`config.mk`:
```
export PLATFORM = ihp-sg13g2
export DESIGN_NAME = dds_time_ctrl_mc_flat
export DESIGN_NICKNAME = d
export VERILOG_FILES = /design/src/rtl/dds_time_ctrl_mc_pkg.sv /design/src/rtl/dds_time_ctrl_mc_if.sv /design/src/rtl/dds_time_ctrl_mc_chan.sv /design/src/rtl/dds_time_ctrl_mc.sv /design/src/flat_wrapper.sv
export SDC_FILE = /design/constraint.sdc
export NUM_CORES = 1
export LEC_CHECK = 0
export BUFFER_PORTS_ARGS = -buffer_cell sg13g2_buf_2
export CORE_ASPECT_RATIO = 1.2
export CORE_MARGIN = 18
export CORE_UTILIZATION = 45
export DETAILED_ROUTE_END_ITERATION = 8
export PLACE_DENSITY_LB_ADDON = 0.12
export SLEW_MARGIN = 20
export SYNTH_ARGS = -nofsm -noshare
export SYNTH_HDL_FRONTEND = slang
export SYNTH_HIERARCHICAL = 1
export SYNTH_SLANG_ARGS = --single-unit
```
`constraint.sdc`:
```
create_clock -name sys_clk -period 2.3 [get_ports sys_clk]
set_clock_uncertainty 0.05 [all_clocks]
set_input_delay 0.115 -clock sys_clk [delete_from_list [all_inputs] [get_ports sys_clk]]
set_output_delay 0.115 -clock sys_clk [all_outputs]
set_load 0.05 [all_outputs]
```
`src/rtl/dds_time_ctrl_mc_pkg.sv`:
```
`default_nettype none
// ============================================================================
// Module      : dds_time_pkg
// Description : Shared state encoding and default sizing for the multi-channel
//               DDS trigger/timing controller.
// Revision    : 1.0 - initial release
// ============================================================================
package dds_time_pkg;

    localparam int c_CNT_W_DEF   = 16;
    localparam int c_TIMEOUT_DEF = 65535;

    // One-hot channel state
    typedef enum logic [3:0] {
        ST_IDLE        = 4'b0001,
        ST_WAIT_DROVER = 4'b0010,
        ST_HALF1       = 4'b0100,
        ST_HALF2       = 4'b1000
    } state_e;

endpackage
`default_nettype wire

```
`src/rtl/dds_time_ctrl_mc_if.sv`:
```
`default_nettype none
// ============================================================================
// Module      : dds_time_ctrl_mc_if
// Description : Control/status bundle between the controller and its host /
//               AD9910 pins. master = stimulus side, slave = controller.
// Revision    : 1.0 - initial release
// ============================================================================
interface dds_time_ctrl_mc_if #(
    parameter int CH    = 2,
    parameter int CNT_W = 16
);
    logic [CH-1:0]    en;
    logic [CH-1:0]    sweep_sel;
    logic [CNT_W-1:0] pulse_len;
    logic             err_clr;
    logic [CH-1:0]    io_update;
    logic [CH-1:0]    drover;
    logic [CH-1:0]    drctl;
    logic [CH-1:0]    drhold;
    logic [CH-1:0]    osk;
    logic [CH-1:0]    busy;
    logic [CH-1:0]    timeout_err;
    logic [CH-1:0]    cfg_err;

    modport master (
        output en, sweep_sel, pulse_len, err_clr, io_update, drover,
        input  drctl, drhold, osk, busy, timeout_err, cfg_err
    );

    modport slave (
        input  en, sweep_sel, pulse_len, err_clr, io_update, drover,
        output drctl, drhold, osk, busy, timeout_err, cfg_err
    );
endinterface
`default_nettype wire

```
`src/rtl/dds_time_ctrl_mc_chan.sv`:
```
`default_nettype none
// ============================================================================
// Module      : dds_time_chan
// Description : One DDS timing channel: input synchronisers, edge detect,
//               IDLE/WAIT_DROVER/HALF1/HALF2 FSM, counters, registered
//               outputs and sticky error flags.
// Revision    : 1.0 - initial release
// ============================================================================
module dds_time_chan
    import dds_time_pkg::*;
#(
    parameter int CNT_W       = c_CNT_W_DEF,
    parameter int SYNC_STAGES = 2,
    parameter int TIMEOUT     = c_TIMEOUT_DEF
) (
    input  wire logic             clk,
    input  wire logic             rst_n,
    input  wire logic             i_en,
    input  wire logic             i_sweep_sel,
    input  wire logic [CNT_W-1:0] i_pulse_len,
    input  wire logic             i_err_clr,
    input  wire logic             i_io_update,
    input  wire logic             i_drover,
    output logic                  o_drctl,
    output logic                  o_drhold,
    output logic                  o_osk,
    output logic                  o_busy,
    output logic                  o_timeout_err,
    output logic                  o_cfg_err
);

    localparam logic [CNT_W-1:0] c_TO_LAST = CNT_W'(TIMEOUT - 1);
    localparam logic [CNT_W-1:0] c_ONE     = CNT_W'(1);
    localparam logic [CNT_W-1:0] c_MIN_LEN = CNT_W'(2);

    logic [SYNC_STAGES-1:0] r_sync_upd;
    logic [SYNC_STAGES-1:0] r_sync_dro;
    logic                   r_upd_last;
    logic                   r_dro_last;
    logic                   w_upd_rise;
    logic                   w_dro_fall;

    state_e                 r_state;
    state_e                 w_state_nxt;
    logic [CNT_W-1:0]       r_plen;
    logic [CNT_W-1:0]       w_plen_nxt;
    logic                   r_sel;
    logic                   w_sel_nxt;
    logic [CNT_W-1:0]       r_wcnt;
    logic [CNT_W-1:0]       w_wcnt_nxt;
    logic [CNT_W-1:0]       r_cnt;
    logic [CNT_W-1:0]       w_cnt_nxt;
    logic [CNT_W-1:0]       w_half;
    logic                   w_set_cfg;
    logic                   w_set_to;

    logic                   r_drctl;
    logic                   r_drhold;
    logic                   r_osk;
    logic                   r_busy;
    logic                   r_timeout_err;
    logic                   r_cfg_err;

    // Synchronise the asynchronous trigger and DRG-over inputs, keep the
    // previous last-stage value for edge detection
    always_ff @(posedge clk or negedge rst_n) begin
        if (!rst_n) begin
            r_sync_upd <= '0;
            r_sync_dro <= '0;
            r_upd_last <= 1'b0;
            r_dro_last <= 1'b0;
        end else begin
            r_sync_upd <= {r_sync_upd[SYNC_STAGES-2:0], i_io_update};
            r_sync_dro <= {r_sync_dro[SYNC_STAGES-2:0], i_drover};
            r_upd_last <= r_sync_upd[SYNC_STAGES-1];
            r_dro_last <= r_sync_dro[SYNC_STAGES-1];
        end
    end

    assign w_upd_rise = r_sync_upd[SYNC_STAGES-1] & ~r_upd_last;
    assign w_dro_fall = ~r_sync_dro[SYNC_STAGES-1] & r_dro_last;
    assign w_half     = r_plen >> 1;

    // Next-state, counter and error-set decode; dropping enable overrides all
    always_comb begin
        w_state_nxt = r_state;
        w_plen_nxt  = r_plen;
        w_sel_nxt   = r_sel;
        w_wcnt_nxt  = r_wcnt;
        w_cnt_nxt   = r_cnt;
        w_set_cfg   = 1'b0;
        w_set_to    = 1'b0;
        if (!i_en) begin
            w_state_nxt = ST_IDLE;
        end else begin
            case (r_state)
                ST_IDLE: begin
                    if (w_upd_rise) begin
                        if (i_pulse_len >= c_MIN_LEN) begin
                            w_plen_nxt  = i_pulse_len;
                            w_sel_nxt   = i_sweep_sel;
                            w_wcnt_nxt  = '0;
                            w_state_nxt = ST_WAIT_DROVER;
                        end else begin
                            w_set_cfg = 1'b1;
                        end
                    end
                end
                ST_WAIT_DROVER: begin
                    w_wcnt_nxt = r_wcnt + c_ONE;
                    if (w_dro_fall) begin
                        w_cnt_nxt   = '0;
                        w_state_nxt = ST_HALF1;
                    end else if (r_wcnt == c_TO_LAST) begin
                        w_set_to    = 1'b1;
                        w_state_nxt = ST_IDLE;
                    end
                end
                ST_HALF1: begin
                    w_cnt_nxt = r_cnt + c_ONE;
                    if (r_cnt == w_half - c_ONE) begin
                        w_state_nxt = ST_HALF2;
                    end
                end
                ST_HALF2: begin
                    w_cnt_nxt = r_cnt + c_ONE;
                    if (r_cnt == r_plen - c_ONE) begin
                        w_state_nxt = ST_IDLE;
                    end
                end
                default: begin
                    w_state_nxt = ST_IDLE;
                end
            endcase
        end
    end

    // State, latched configuration and counters
    always_ff @(posedge clk or negedge rst_n) begin
        if (!rst_n) begin
            r_state <= ST_IDLE;
            r_plen  <= '0;
            r_sel   <= 1'b0;
            r_wcnt  <= '0;
            r_cnt   <= '0;
        end else begin
            r_state <= w_state_nxt;
            r_plen  <= w_plen_nxt;
            r_sel   <= w_sel_nxt;
            r_wcnt  <= w_wcnt_nxt;
            r_cnt   <= w_cnt_nxt;
        end
    end

    // Pin outputs registered from the current state; sticky errors where a
    // new set in the same cycle as a clear keeps the flag high
    always_ff @(posedge clk or negedge rst_n) begin
        if (!rst_n) begin
            r_drctl       <= 1'b0;
            r_drhold      <= 1'b0;
            r_osk         <= 1'b0;
            r_busy        <= 1'b0;
            r_timeout_err <= 1'b0;
            r_cfg_err     <= 1'b0;
        end else begin
            r_drctl       <= (r_state == ST_WAIT_DROVER) || (r_state == ST_HALF1);
            r_drhold      <= ~i_en;
            r_osk         <= ((r_state == ST_HALF1) &&  r_sel) ||
                             ((r_state == ST_HALF2) && !r_sel);
            r_busy        <= (r_state != ST_IDLE);
            r_timeout_err <= w_set_to  ? 1'b1 : (i_err_clr ? 1'b0 : r_timeout_err);
            r_cfg_err     <= w_set_cfg ? 1'b1 : (i_err_clr ? 1'b0 : r_cfg_err);
        end
    end

    assign o_drctl       = r_drctl;
    assign o_drhold      = r_drhold;
    assign o_osk         = r_osk;
    assign o_busy        = r_busy;
    assign o_timeout_err = r_timeout_err;
    assign o_cfg_err     = r_cfg_err;

endmodule
`default_nettype wire

```
`src/rtl/dds_time_ctrl_mc.sv`:
```
`default_nettype none
// ============================================================================
// Module      : dds_time_ctrl_mc
// Description : Multi-channel AD9910 trigger/timing controller. One
//               independent dds_time_chan per channel; pulse_len and err_clr
//               are shared.
// Revision    : 1.0 - initial release
// ============================================================================
module dds_time_ctrl_mc
    import dds_time_pkg::*;
#(
    parameter int CH          = 2,
    parameter int CNT_W       = c_CNT_W_DEF,
    parameter int SYNC_STAGES = 2,
    parameter int TIMEOUT     = c_TIMEOUT_DEF
) (
    input  wire logic          sys_clk,
    input  wire logic          sys_rst_n,
    dds_time_ctrl_mc_if.slave  bus
);

    logic [CH-1:0] w_drctl;
    logic [CH-1:0] w_drhold;
    logic [CH-1:0] w_osk;
    logic [CH-1:0] w_busy;
    logic [CH-1:0] w_timeout_err;
    logic [CH-1:0] w_cfg_err;

    generate
        for (genvar c = 0; c < CH; c++) begin : g_chan
            dds_time_chan #(
                .CNT_W       (CNT_W),
                .SYNC_STAGES (SYNC_STAGES),
                .TIMEOUT     (TIMEOUT)
            ) u_chan (
                .clk           (sys_clk),
                .rst_n         (sys_rst_n),
                .i_en          (bus.en[c]),
                .i_sweep_sel   (bus.sweep_sel[c]),
                .i_pulse_len   (bus.pulse_len),
                .i_err_clr     (bus.err_clr),
                .i_io_update   (bus.io_update[c]),
                .i_drover      (bus.drover[c]),
                .o_drctl       (w_drctl[c]),
                .o_drhold      (w_drhold[c]),
                .o_osk         (w_osk[c]),
                .o_busy        (w_busy[c]),
                .o_timeout_err (w_timeout_err[c]),
                .o_cfg_err     (w_cfg_err[c])
            );
        end
    endgenerate

    assign bus.drctl       = w_drctl;
    assign bus.drhold      = w_drhold;
    assign bus.osk         = w_osk;
    assign bus.busy        = w_busy;
    assign bus.timeout_err = w_timeout_err;
    assign bus.cfg_err     = w_cfg_err;

endmodule
`default_nettype wire

```
`src/flat_wrapper.sv`:
```
// flat-port wrapper written by rule: the top's interface ports become plain ports
module dds_time_ctrl_mc_flat import dds_time_pkg::*;
#(
    parameter int CH          = 2,
    parameter int CNT_W       = c_CNT_W_DEF,
    parameter int SYNC_STAGES = 2,
    parameter int TIMEOUT     = c_TIMEOUT_DEF
)
  (sys_clk, sys_rst_n, bus_en, bus_sweep_sel, bus_pulse_len, bus_err_clr, bus_io_update, bus_drover, bus_drctl, bus_drhold, bus_osk, bus_busy, bus_timeout_err, bus_cfg_err);
  dds_time_ctrl_mc_if #(.CH(CH), .CNT_W(CNT_W)) bus_i ();
  input  wire logic sys_clk;
  input  wire logic sys_rst_n;
  input wire logic [$bits(bus_i.en)-1:0] bus_en;
  input wire logic [$bits(bus_i.sweep_sel)-1:0] bus_sweep_sel;
  input wire logic [$bits(bus_i.pulse_len)-1:0] bus_pulse_len;
  input wire logic [$bits(bus_i.err_clr)-1:0] bus_err_clr;
  input wire logic [$bits(bus_i.io_update)-1:0] bus_io_update;
  input wire logic [$bits(bus_i.drover)-1:0] bus_drover;
  output wire logic [$bits(bus_i.drctl)-1:0] bus_drctl;
  output wire logic [$bits(bus_i.drhold)-1:0] bus_drhold;
  output wire logic [$bits(bus_i.osk)-1:0] bus_osk;
  output wire logic [$bits(bus_i.busy)-1:0] bus_busy;
  output wire logic [$bits(bus_i.timeout_err)-1:0] bus_timeout_err;
  output wire logic [$bits(bus_i.cfg_err)-1:0] bus_cfg_err;
  assign bus_i.en = bus_en;
  assign bus_i.sweep_sel = bus_sweep_sel;
  assign bus_i.pulse_len = bus_pulse_len;
  assign bus_i.err_clr = bus_err_clr;
  assign bus_i.io_update = bus_io_update;
  assign bus_i.drover = bus_drover;
  assign bus_drctl = bus_i.drctl;
  assign bus_drhold = bus_i.drhold;
  assign bus_osk = bus_i.osk;
  assign bus_busy = bus_i.busy;
  assign bus_timeout_err = bus_i.timeout_err;
  assign bus_cfg_err = bus_i.cfg_err;
  dds_time_ctrl_mc #(.CH(CH), .CNT_W(CNT_W), .SYNC_STAGES(SYNC_STAGES), .TIMEOUT(TIMEOUT)) u_core (.sys_clk(sys_clk), .sys_rst_n(sys_rst_n), .bus(bus_i));
endmodule
```
Yosys cells after proc, flatten, opt, wreduce, memory -nomap -nowiden

Index checks and enable logic that the tools add are counted.

Muxes and demuxes: 44
Equality and inequality tests: 32
Order comparisons: 1
Bitwise operators: 10
Reductions and logical operators: 28
Add/subtract/negate cells: 8

Operators by type and width:

| kind                                                   | number |
|---|---|
| case mux 16 bit (2 select lines)                       | 4 |
| two-way mux 16 bit                                     | 5 |
| adder 16 x 1 -> 16 bit (second input constant)         | 4 |
| == test 16 bit                                         | 4 |
| two-way mux 4 bit                                      | 13 |
| == test 16 bit (second input constant)                 | 2 |
| case mux 4 bit (4 select lines)                        | 2 |
| subtractor 15 x 1 -> 16 bit (second input constant)    | 2 |
| subtractor 16 x 1 -> 16 bit (second input constant)    | 2 |
| inequality test 3 bit (second input constant)          | 7 |
| two-way mux 1 bit                                      | 20 |
| >= comparator 16 x 2 -> 1 bit (second input constant)  | 1 |
| AND reduction 4 bit                                    | 4 |
| nonzero test 2 bit                                     | 8 |
| inequality test 2 bit (second input constant)          | 5 |
| AND reduction 5 bit                                    | 2 |
| == test 4 x 1 -> 1 bit (second input constant)         | 2 |
| == test 4 x 2 -> 1 bit (second input constant)         | 2 |
| == test 4 x 3 -> 1 bit (second input constant)         | 2 |
| == test 4 bit (second input constant)                  | 2 |
| inequality test 4 x 1 -> 1 bit (second input constant) | 2 |
| inequality test 4 bit (second input constant)          | 2 |
| NOT 1 bit                                              | 6 |
| AND reduction 3 bit                                    | 2 |
| other kinds (7)                                        | 18 |

Word-level logic and storage cells: 153
Output and inout port bits: 12
Bits in registers: 130
Input bits: 27

Longest topological paths before layout

Gate-level depths: netlist (run 1).

Depth in word-level cells: 6
Gate-level depth with buffers: 10

Modules after synthesis

Netlist (run 1), hierarchy kept.

Modules (own cells, without submodules):

| module                                  | seq. area each (µm²) | cells each | area an instance (µm²) | instances |
|---|---|---|---|---|
| dds_time_chan (u_core.g_chan[0].u_chan) | 3184.3               | 476        | 7464.2                 | 1 |
| dds_time_chan (u_core.g_chan[1].u_chan) | 3184.3               | 440        | 7088.7                 | 1 |

Worst setup path before layout (run 1)

OpenSTA, ideal clock, no wires.

Path kind: reg-to-reg
From: reg u_core.g_chan[1].u_chan.r_plen[2]
To: reg u_core.g_chan[1].u_chan.r_state[0]
Buffers on the path: 1
Setup time: 118 ps
Setup slack: 727 ps
Stages on the path, launching flop included: 10
Data arrival time: 1405 ps
Period minus slack after synthesis: 1573 ps
Path through: dfrbpq_1 -> buf_16 -> or4_2 -> nor3_1 -> mux2_1 -> a21o_1 -> nand4_1 -> o21ai_1 -> nand3_1 -> mux2_1

Cells in the longest elaborated chain, start to end: 4
Elaborated cells between the ends (all ways): 7
Those cells by class: add/sub (2); eq/ne (4); reduce/logical (1)

Ends and longest elaborated chain:

| element                                                                    | line                                                       | RTL |
|---|---|---|
| from (decl)                                                                | dds_time_ctrl_mc_chan.sv:45                                | `logic [CNT_W-1:0] r_plen;` |
| from (signal assigned)                                                     | dds_time_ctrl_mc_chan.sv:148                               | `r_plen <= w_plen_nxt;` |
| subtractor 16 x 1 -> 16 bit or subtractor 15 x 1 -> 16 bit (tied branches) | dds_time_ctrl_mc_chan.sv:127, dds_time_ctrl_mc_chan.sv:121 |  |
| == test 16 bit, on equally long branches                                   | dds_time_ctrl_mc_chan.sv:127, dds_time_ctrl_mc_chan.sv:121 |  |
| inequality test 3 bit (no line)                                            | -                                                          |  |
| AND reduction 5 bit (no line) *                                            | -                                                          |  |
| to (signal assigned)                                                       | dds_time_ctrl_mc_chan.sv:147                               | `r_state <= w_state_nxt;` |
| to (decl)                                                                  | dds_time_ctrl_mc_chan.sv:43                                | `state_e r_state;` |

Every way passes the cells marked *; elsewhere a longest branch is shown, timed or not.
A chain may end at the register's enable or synchronous reset.

Worst setup path in the final report (run 1)

From: reg u_core.g_chan[1].u_chan.r_state[1]
To: reg u_core.g_chan[1].u_chan.r_wcnt[6]

Cells in the longest elaborated chain, start to end: 3
Elaborated cells between the ends (all ways): 7
Those cells by class: eq/ne (4); mux (1); reduce/logical (2)

Ends and longest elaborated chain:

| element                                                                | line                         | RTL |
|---|---|---|
| == test 4 x 1 -> 1 bit or == test 4 x 2 -> 1 bit (tied branches)       | dds_time_ctrl_mc_chan.sv:96  | `case (r_state)` |
| inequality test 2 x 1 -> 1 bit (no line), or another cell as far along | -                            |  |
| AND reduction 4 bit (no line)                                          | -                            |  |
| to (signal assigned)                                                   | dds_time_ctrl_mc_chan.sv:150 | `r_wcnt <= w_wcnt_nxt;` |
| to (decl)                                                              | dds_time_ctrl_mc_chan.sv:49  | `logic [CNT_W-1:0] r_wcnt;` |

Parallel ways exist; a longest one is shown, timed or not.

==> results of run 1 <==
-- path summary, 6_finish.rpt --
| path | start | to | depth (start not counted) |
|---|---|---|---|
| worst max-delay path | u_core/g_chan[1].u_chan/r_state[1] | u_core/g_chan[1].u_chan/r_wcnt[6] | 9 |
| worst min-delay path | u_core/g_chan[1].u_chan/r_sync_dro[0] | u_core/g_chan[1].u_chan/r_sync_dro[1] | 0 |
| worst max register to register | u_core/g_chan[1].u_chan/r_state[1] | u_core/g_chan[1].u_chan/r_wcnt[6] | 9 |
| worst min register to register | u_core/g_chan[1].u_chan/r_sync_dro[0] | u_core/g_chan[1].u_chan/r_sync_dro[1] | 0 |
| max in group asynchronous | sys_rst_n | u_core/g_chan[0].u_chan/r_plen[3] | 5 |
| min in group asynchronous | sys_rst_n | u_core/g_chan[1].u_chan/r_sync_dro[0] | 2 |
-- worst max-delay path, cell delays in order, from the launching register on --
cell      delay (ns)
dfrbpq_1        0.22
buf_1           0.14
nand2b_2        0.10
nor3_1          0.25
o21ai_1         0.12
a21oi_2         0.18
nand4_1         0.39
nor3_1          0.19
xnor2_1         0.13
nor2_1          0.05
-- area by class of cell --
cell class | instances | area share (%)
repair buffers | 126 | 7.43
flip-flops and latches | 130 | 38.6
inverters | 47 | 1.55
multi-input cells | 667 | 43.3
clock buffers | 49 | 9.11
clock inverters | 2 | 0.0659
-- registers in the layout, indices dropped and copies added (netlist names), 4 cells and up --
register and flops:
u_core/g_chan.u_chan/r_sync_upd 4, u_core/g_chan.u_chan/r_state 8, u_core/g_chan.u_chan/r_plen 32, u_core/g_chan.u_chan/r_cnt 32, u_core/g_chan.u_chan/r_sync_dro 4, u_core/g_chan.u_chan/r_wcnt 32
-- through the flow --
stage	cell area [sq um]	cells	worst slack [ns]	power (W)	util (%)
2_1_floorplan	14600	916	0.727	0.00467	-
3_3_place_gp	14600	944	0.477	0.00482	46.2
6_report	16500	1021	0.356	0.00779	52.3
5_1_grt	16500	1021	0.188	0.00810	52.3
4_1_cts	16500	1021	0.381	0.00781	52.3
3_5_place_dp	14600	944	0.387	0.00487	46.2
-- placed cells by master, fill, tap and decap left out, types with 3 or more instances in the layout --
cell type,synthesis,final
dfrbpq_1,130,130
nor2_1,93,93
buf_1,35,61
nand2_1,58,58
o21ai_1,58,58
xnor2_1,56,56
inv_1,47,49
nand3_1,46,46
xor2_1,43,43
buf_2,24,38
nor3_1,37,37
nand4_1,36,36
mux2_1,36,36
buf_8,3,33
nor4_1,28,28
dlygate4sd3_1,0,26
nor2b_1,26,26
a21oi_1,25,25
nand2b_1,22,22
buf_16,3,16
and2_1,16,16
and4_1,11,11
and3_1,10,10
or2_1,9,9
a22oi_1,9,9
a21o_1,9,9
nor4_2,6,6
or4_1,6,6
nand3b_1,6,6
a221oi_1,5,5
or3_1,4,4
nor3_2,3,3
-- metal layers --
layer | up-vias | track usage, %
Metal1 | 3458 | -
Metal2 | 3207 | 23.1
Metal3 | 175 | 10.7
Metal4 | 2 | 0.0279
Metal5 | - | 0
-- power groups by stage --
stage / combinational [W] / clock [W] / sequential (W)
after global placement: 0.00112 / 0 / 0.00369
final: 0.00121 / 0.00289 / 0.00369
after floorplan: 0.00112 / 0 / 0.00356
after CTS: 0.00120 / 0.00293 / 0.00368
after detailed placement: 0.00117 / 0 / 0.00370
after global routing: 0.00134 / 0.00304 / 0.00372
-- repair_timing --
| action | 4_1_cts | 5_1_grt |
|---|---|---|
| hold buffers | 26 | 0 |
| setup buffers | 0 | 0 |
| hold endpoints to repair | 47 | 0 |
-- kinds of logic (layout without fill, tap and decap cells) --
group	Yosys count	after routing	synth area share (%)
and+or+nand+nor	423	423	27.3
DFF	130	130	43.8
buffers and inverters	119	224	7.12
AOI/OAI and AO/OA	108	108	7.33
xor gates and xnor gates	99	99	9.87
muxes	37	37	4.63
==> flow_summary_export.csv, run 1 <==
group,metric,value,unit
run_status,status,"finished with violations",
run_status,violations,"fanout limit",
sta,setup_violations,0,
global_route,grt_pass1_wl,44.4,mm
power,power.density,472,mW/mm^2
global_route,grt_pass1_vias,6643,
layout,n_antenna_cell,0,
routing,metal2_length,16.4,mm
synthesis,synth_cell_types,39,
synthesis,synth_seq_cells,130,
synthesis,synth_area,0.0146,sq mm
layout,ff_latch_area,0.00637,sq mm
setup_path,crit_path_end_kind,"register",
clocking,cts_max_path_buffers,3,
layout,final_nets,1048,
setup_path,crit_type,"reg2reg",
floorplanning,fp.dieH,233,um
power,internal-power,0.00604,W
clocking,clock_latency,0.37,ns
routing,ant_nets,0,
sta,timing.hold.ws,0.143,ns
global_route,grt_usage,8.16,%
floorplanning,dieArea,0.0466,sq mm
synthesis,syn_inst,916,
sta,slew_viol_final,0,
routing,via_count,6842,
clocking,cts_made_buffers,49,
routing,drtIter0Drc,531,
setup_path,path_max_fanout,7,
power,power_switching_share,22.4,%
clocking,cts_sinks,130,
sta,max_slew_margin,78.6,%
setup_path,cp-start-kind,"register",
power,p_switching,0.00174,W
layout,multi_input_area,0.00715,sq mm
synthesis,synth-warning-count,6,
place,port_buffers,38,
floorplanning,pin_count,39,
clocking,cts_resized,0,
power,leakage,1040,nW
synthesis,synthFlopType,"dfrbpq_1",
sta,rsz0062_at_grt,"no",
global_route,grt_max_degree,17,
floorplanning,coreArea,0.0316,sq mm
sta,fmax,515,MHz
power,seqPwrFrac,47.3,%
synthesis,synth.cells.most_frequent,"dfrbpq_1, nor2_1, nand2_1, o21ai_1, xnor2_1",
sta,worst_pin_slew,0.536,ns
synthesis,avgSynthCellArea,15.9,sq um
sta,fin_crit_sh,84.5,%
floorplanning,nWellTaps,0,
synthesis,synth_fp_nets,943,
layout,drive_above_1_share,10.4,%
min_path,min_path_type,"reg2reg",
sta,fin_tns_setup,0,ns
routing,drc,0,
power,comb_power_share,15.5,%
routing,routed_wl,27.9,mm
sta,hold_viol_final,0,
floorplanning,die_w,200,um
power,ir_drop,4.26,mV
setup_path,cp.arrival,2.14,ns
power,power.share.clock,37.1,%
sta,drv_fanout,1,
place,gp_congestion,0.477,
synthesis,yosys.area.top_type,"dfrbpq_1",
routing,maxUsedRoutingLayer,"Metal5",
synthesis,synth.area.top_cells,"dfrbpq_1, xnor2_1, nor2_1, mux2_1, xor2_1",
layout,syn_to_final_growth,13.5,%
clocking,clock-root-buffer,"buf_8",
job,max-cap-violations,0,
routing,metal3WireLength,10.4,mm
global_route,grt_overflow,0,
routing,via_per_inst,6.70,
clocking,htree_levels,5,
global_route,antenna_found_initial,0,
synthesis,yosysMostFrequentCell,"dfrbpq_1",
synthesis,yosys.area.top_type_share,43.8,%
setup_path,crit_required,2.50,ns
routing,routedWlPerCell,27.3,um
sta,period_needed,1.94,ns
synthesis,synth_seq_area_share,43.8,%
setup_path,r2r_slack,0.36,ns
clocking,cts_tree,"built",
place,dp_hpwl,21.3,mm
routing,dr_wl_metal4,1.02,mm
layout,fillers,1764,
clocking,path_clk_slew,0.02,ns
routing,drtPass1Iterations,4,
floorplanning,rows,51,
floorplanning,initial_core_util,46.1,%
Power figures use the tool's default switching activity.
==> inputs of run 2 (changes only) <==
==> constraint.sdc (replaced) <==
create_clock -name sys_clk -period 1.6 [get_ports sys_clk]
set_clock_uncertainty 0.05 [all_clocks]
set_input_delay 0.08 -clock sys_clk [delete_from_list [all_inputs] [get_ports sys_clk]]
set_output_delay 0.08 -clock sys_clk [all_outputs]
set_load 0.05 [all_outputs]
==> run 2 against run 1 <==
Effect of this change: the flow finishes with violations (fanout limit, setup timing); final cell count grew 8.3%; global-route usage is essentially flat; flip-flop and latch count is the same; power grew 47%; critical path depth grew 1; design area grew 5.3%; count of clock-buffer cells in the layout is the same; maximum frequency grew 18%; largest cell class unchanged; highest routed layer is now Metal4.
==> flow_summary_export.csv, run 2 (synthesis gave the netlist of run 1 again) <==
group,metric,value,unit
global_route,grt_max_degree,17,
global_route,grt_usage,8.13,%
sta,max_slew_margin,84.6,%
power,p_switching,0.00256,W
setup_path,crit_type,"reg2reg",
sta,drv_fanout,1,
setup_path,critical_path.top_delay_family,"simple AND/OR/NAND/NOR gates",
layout,instances_no_fill,1106,
power,internal-power,0.00886,W
clocking,htree_levels,5,
clocking,clock-root-buffer,"buf_8",
sta,fmax,608,MHz
routing,routed_wl,28.1,mm
power,power.share.clock,36.3,%
global_route,grt_pass1_wl,44.6,mm
power,power_switching_share,22.4,%
clocking,cts_made_buffers,49,
routing,drc,0,
routing,drtPass1Iterations,5,
layout,final_cell_mix,"dfrbpq_1, buf_1, nor2_1, buf_2",
layout,final_nets,1133,
setup_path,cp_slowest_stage_delay,0.21,ns
clocking,path_clk_slew,0.02,ns
power,comb_power_share,17.8,%
sta,rsz0062_at_grt,"yes",
setup_path,crit_chain,"buf_1 > buf_1 > o21ai_1 > nand3b_1 > mux2_1 > nor4_2 > nand4_1 > o21ai_1 > nand3_1 > mux2_1",
routing,via_count,7030,
global_route,grt_overflow,0,
floorplanning,coreArea,0.0316,sq mm
layout,layout_commonest_cell,"dfrbpq_1",
run_status,status,"finished with violations",
floorplanning,rows,51,
layout,reg_top3,"u_core/g_chan.u_chan/r_cnt (32), u_core/g_chan.u_chan/r_plen (32), u_core/g_chan.u_chan/r_wcnt (32)",
global_route,grt_pass1_vias,6885,
setup_path,r2r_slack,-0.04,ns
setup_path,critPathBufInv,2,
routing,routedWlPerCell,25.4,um
setup_path,ff2ff_path_depth,10,
sta,timing.hold.ws,0.118,ns
layout,syn_to_final_growth,19.4,%
floorplanning,dieArea,0.0466,sq mm
floorplanning,pin_count,39,
layout,multi_input_area,0.00727,sq mm
setup_path,crit_required,1.79,ns
layout,fillers,1764,
global_route,use_metal4,0.288,%
routing,drtIter0Drc,444,
job,max-cap-violations,0,
setup_path,crit_path_end_kind,"register",
clocking,cts_max_path_buffers,3,
routing,via_per_inst,6.36,
global_route,antenna_found_initial,0,
setup_path,crit_start,"u_core/g_chan[1].u_chan/r_plen[1]",
global_route,top_usage_layer,"Metal2",
setup_path,cp.arrival,1.84,ns
layout,drive_above_1_share,14.5,%
clocking,cts_tree,"built",
floorplanning,initial_core_util,46.1,%
place,port_buffers,38,
setup_path,r2r-start,"u_core/g_chan[1].u_chan/r_plen[1]",
place,dp.cells,1013,
global_route,grtUsagemetal2,22.3,%
setup_path,setup.worst_path.end,"u_core/g_chan[1].u_chan/r_state[0]",
floorplanning,die_w,200,um
power,seqPwrFrac,45.9,%
floorplanning,fp.dieH,233,um
routing,ant_nets,0,
sta,setup_violations,1,
sta,worst_pin_slew,0.387,ns
global_route,metal3_usage,11.0,%
min_path,min_path_type,"in2reg",
sta,fin_crit_sh,103,%
place,dp_worst_setup_slack,-0.0596,ns
layout,ff_latch_area,0.00638,sq mm
run_status,violations,"fanout limit, setup timing",
power,power.density,657,mW/mm^2
clocking,clock_latency,0.38,ns
setup_path,path_max_fanout,7,
setup_path,worst-path-stages,10,
sta,period_needed,1.64,ns
sta,fin_ws,-0.0441,ns
place,gp_congestion,0.456,
sta,hold_viol_final,0,
floorplanning,nWellTaps,0,
layout,n_antenna_cell,0,
setup_path,critical_path.slowest_cell,"dfrbpq_2",
place,dp_hpwl,21.3,mm
power,leakage,986,nW
setup_path,cp-start-kind,"register",
setup_path,worst_r2r_endpoint,"u_core/g_chan[1].u_chan/r_state[0]",
power,ir_drop,7.55,mV
layout,fin_util,55.1,%
clocking,cts_sinks,130,
sta,slew_viol_final,0,
[run 2: changes by cell type in the layout (fill, tap and decap cells not counted), sizes merged]
cell	previous run	this run
buf	149	234
[run 2: final cells by class]
type / count / share of cell area, %
clock buffers: 49 / 8.65
flip-flops and latches: 130 / 36.7
repair buffers: 211 / 11.2
clock inverters: 2 / 0.0626
inverters: 47 / 1.48
multi-input cells: 667 / 41.8
[run 2: stage by stage]
step | total power (W) | cell area (sq um) | setup TNS [ns]
floorplan | 0.00672 | 14600 | 0
global placement | 0.00708 | 15100 | -0.0281
detailed placement | 0.00714 | 15100 | -0.115
CTS | 0.0114 | 17100 | -0.0178
global route | 0.0119 | 17400 | -0.636
finish | 0.0114 | 17400 | -0.0441
[run 2: power by group through the flow]
stage	sequential, W	combinational (W)	clock (W)
5_1_grt	0.00529	0.00224	0.00438
2_1_floorplan	0.00511	0.00160	0
3_5_place_dp	0.00526	0.00188	0
4_1_cts	0.00524	0.00194	0.00422
6_report	0.00524	0.00203	0.00415
3_3_place_gp	0.00525	0.00183	0
[run 2: worst min-delay path by stage]
stage / startpoint / endpoint / depth (start not counted) / slack [ns]
after global placement: bus_io_update[1] / u_core/g_chan[1].u_chan/r_sync_upd[0] / 1 / 0.12
after floorplan: bus_drover[0] / u_core/g_chan[0].u_chan/r_sync_dro[0] / 0 / 0.06
after detailed placement: bus_io_update[0] / u_core/g_chan[0].u_chan/r_sync_upd[0] / 1 / 0.12
final: bus_io_update[0] / u_core/g_chan[0].u_chan/r_sync_upd[0] / 2 / 0.12
after global routing: bus_io_update[1] / u_core/g_chan[1].u_chan/r_sync_upd[0] / 2 / 0.07
after CTS: bus_io_update[0] / u_core/g_chan[0].u_chan/r_sync_upd[0] / 2 / 0.07
[run 2: worst register-to-register path, stage delays in order, from the launching register on]
cell,delay (ns)
dfrbpq_2,0.21
buf_1,0.09
buf_1,0.07
o21ai_1,0.13
nand3b_1,0.11
mux2_1,0.14
nor4_2,0.15
nand4_1,0.15
o21ai_1,0.16
nand3_1,0.13
mux2_1,0.15
[run 2: per-layer routing]
metal   routed length, um  share of wire, %
Metal5                  0                 0
Metal3              10400                37
Metal4               1220               4.3
Metal2              16400                59
[run 2: timing repair]
item                       4_1_cts  5_1_grt
pin swaps                        5       19
hold buffers                    26        0
gates cloned                     0        0
setup endpoints to repair        8       26
hold endpoints to repair        47        0
setup buffers                    3       13
resized for setup                5       31
==> inputs of run 3 (changes only) <==
==> constraint.sdc (replaced) <==
create_clock -name sys_clk -period 1.7 [get_ports sys_clk]
set_clock_uncertainty 0.05 [all_clocks]
set_input_delay 0.085 -clock sys_clk [delete_from_list [all_inputs] [get_ports sys_clk]]
set_output_delay 0.085 -clock sys_clk [all_outputs]
set_load 0.05 [all_outputs]
==> run 3 against run 2 <==
Effect of this change: the flow finishes with violations (fanout limit); power down 6.5%; register-to-register slack improved by 0.12 ns; count of clock-buffer cells in the layout unchanged; via count grew 0.24%; largest cell class unchanged.
==> flow_summary_export.csv, run 3 (synthesis gave the netlist of run 1 again) <==
group,metric,value,unit
sta,hold_viol_final,0,
sta,worst_pin_slew,0.389,ns
layout,final_cell_mix,"dfrbpq_1, buf_1, nor2_1",
sta,fin_tns_setup,0,ns
global_route,grt_pass1_wl,44.5,mm
min_path,min_path_type,"in2async",
global_route,grt_max_degree,17,
run_status,violations,"fanout limit",
routing,routed_wl,27.9,mm
place,gp_congestion,0.473,
clocking,path_clk_slew,0.03,ns
place,port_buffers,38,
routing,via_per_inst,6.47,
clocking,cts_max_path_buffers,3,
layout,instances_no_fill,1090,
setup_path,critical_path.slowest_cell,"dfrbpq_2",
run_status,status,"finished with violations",
layout,syn_to_final_growth,17.6,%
sta,period_needed,1.62,ns
power,power.share.clock,36.7,%
floorplanning,rows,51,
layout,fillers,1733,
setup_path,crit_path_end_kind,"register",
floorplanning,nWellTaps,0,
power,internal-power,0.00827,W
setup_path,crit_start,"u_core/g_chan[1].u_chan/r_plen[3]",
clocking,cts_tree,"built",
power,seqPwrFrac,46.4,%
sta,timing.hold.ws,0.0363,ns
power,p_total,0.0107,W
layout,n_antenna_cell,0,
setup_path,cp_slowest_stage_delay,0.23,ns
layout,multi_input_area,0.00720,sq mm
setup_path,r2r-start,"u_core/g_chan[1].u_chan/r_plen[3]",
power,comb_power_share,16.9,%
global_route,antenna_found_initial,0,
setup_path,ff2ff_path_depth,8,
floorplanning,dieArea,0.0466,sq mm
floorplanning,fp.dieH,233,um
layout,final_nets,1117,
power,leakage,1010,nW
clocking,clock-root-buffer,"buf_8",
layout,layout_commonest_cell,"dfrbpq_1",
floorplanning,die_w,200,um
layout,drive_above_1_share,12.7,%
floorplanning,coreArea,0.0316,sq mm
power,ir_drop,9.22,mV
clocking,clock_latency,0.37,ns
setup_path,crit_required,1.90,ns
setup_path,setup.worst_path.end,"u_core/g_chan[1].u_chan/r_state[0]",
routing,drc,0,
setup_path,crit_type,"reg2reg",
clocking,cts_made_buffers,49,
global_route,grt_usage,8.12,%
sta,setup_violations,0,
setup_path,path_max_fanout,7,
setup_path,crit_chain,"xor2_1 > mux2_1 > mux2_1 > nor4_1 > nand4_1 > o21ai_1 > nand3_1 > mux2_1",
floorplanning,pin_count,39,
setup_path,worst_r2r_endpoint,"u_core/g_chan[1].u_chan/r_state[0]",
place,dp_hpwl,21.3,mm
clocking,htree_levels,5,
setup_path,path_common_cell,"mux2_1",
routing,via_count,7047,
routing,metal2_length,15.6,mm
power,power.density,624,mW/mm^2
sta,slew_viol_final,0,
setup_path,cp-start-kind,"register",
floorplanning,initial_core_util,46.1,%
routing,dr_wl_metal4,1.94,mm
routing,drtIter0Drc,410,
sta,drv_fanout,1,
place,dp.cells,998,
power,power_switching_share,22.5,%
routing,metal3WireLength,10.4,mm
layout,reg_top3,"u_core/g_chan.u_chan/r_cnt (32), u_core/g_chan.u_chan/r_plen (32), u_core/g_chan.u_chan/r_wcnt (32)",
setup_path,r2r_slack,0.08,ns
global_route,grt_pass1_vias,6987,
job,max-cap-violations,0,
sta,fmax,617,MHz
routing,routedWlPerCell,25.6,um
layout,ff_latch_area,0.00638,sq mm
sta,max_slew_margin,84.5,%
power,p_switching,0.00240,W
setup_path,cp.arrival,1.83,ns
sta,fin_crit_sh,95.4,%
routing,drtPass1Iterations,4,
global_route,grt_overflow,0,
routing,ant_nets,0,
clocking,cts_sinks,130,
==> run 3: cell count changes in the layout (fill, tap and decap cells not counted), moves of 2 or more <==
cell,delta
buf_8,-2
buf_4,-2
nor4_2,-5
nor4_1,+5
nor3_1,+2
buf_1,-6
dfrbpq_2,-2
buf_2,-5
dfrbpq_1,+2
nor3_2,-2
==> run 3: timing repair <==
action,in CTS,in global routing
resized for setup,0,21
setup buffers,0,16
hold buffers,25,0
endpoints found under the hold margin,46,0
setup endpoints to repair,0,14
==> run 3: through the flow <==
| stage | instance area [sq um] | utilization (%) | worst slack (ns) |
|---|---|---|---|
| 4_1_cts | 16900 | 53.6 | 0.00151 |
| 3_5_place_dp | 15000 | 47.5 | 0.00361 |
| 3_3_place_gp | 15000 | 47.5 | 0.0732 |
| 2_1_floorplan | 14600 | - | 0.127 |
| 6_report | 17100 | 54.2 | 0.0786 |
| 5_1_grt | 17100 | 54.2 | -0.0162 |
==> run 3: worst min path at each step <==
stage / endpoint / slack [ns] / cells after the start
2_1_floorplan: u_core/g_chan[0].u_chan/r_sync_dro[0] / 0.07 / 0
3_3_place_gp: u_core/g_chan[0].u_chan/r_sync_upd[0] / 0.13 / 1
3_5_place_dp: u_core/g_chan[0].u_chan/r_sync_dro[0] / 0.13 / 1
4_1_cts: u_core/g_chan[0].u_chan/r_state[1] / 0.04 / 2
5_1_grt: u_core/g_chan[0].u_chan/r_state[1] / 0.02 / 2
6_report: u_core/g_chan[0].u_chan/r_state[1] / 0.04 / 2
==> run 3: critical path: cells and delay by family, from the launching register on <==
family	cells	cell delay (ns)
mux	3	0.49
simple gates	3	0.42
flops	1	0.23
xor+xnor	1	0.17
compound gates	1	0.15
==> run 3: layer usage <==
| layer | vias to the layer above | track usage (%) | part of all wire (%) |
|---|---|---|---|
| Metal5 | - | 0 | 0.032 |
| Metal4 | 2 | 1.08 | 7.0 |
| Metal3 | 246 | 11.0 | 37 |
| Metal2 | 3196 | 21.5 | 56 |
| Metal1 | 3603 | - | - |
==> run 3: final cells by class <==
cell class / instances / share of cell area [%]
multi-input cells: 667 / 42.0
flip-flops and latches: 130 / 37.3
repair buffers: 195 / 10.3
clock buffers: 49 / 8.79
inverters: 47 / 1.49
clock inverters: 2 / 0.0636
==> run 3: power groups by stage <==
stage	registers [W]	clock network, W	logic [W]
after floorplan	0.00481	0	0.00151
after global placement	0.00496	0	0.00163
after detailed placement	0.00497	0	0.00168
after CTS	0.00494	0.00397	0.00173
after global routing	0.00500	0.00413	0.00200
final	0.00496	0.00391	0.00181
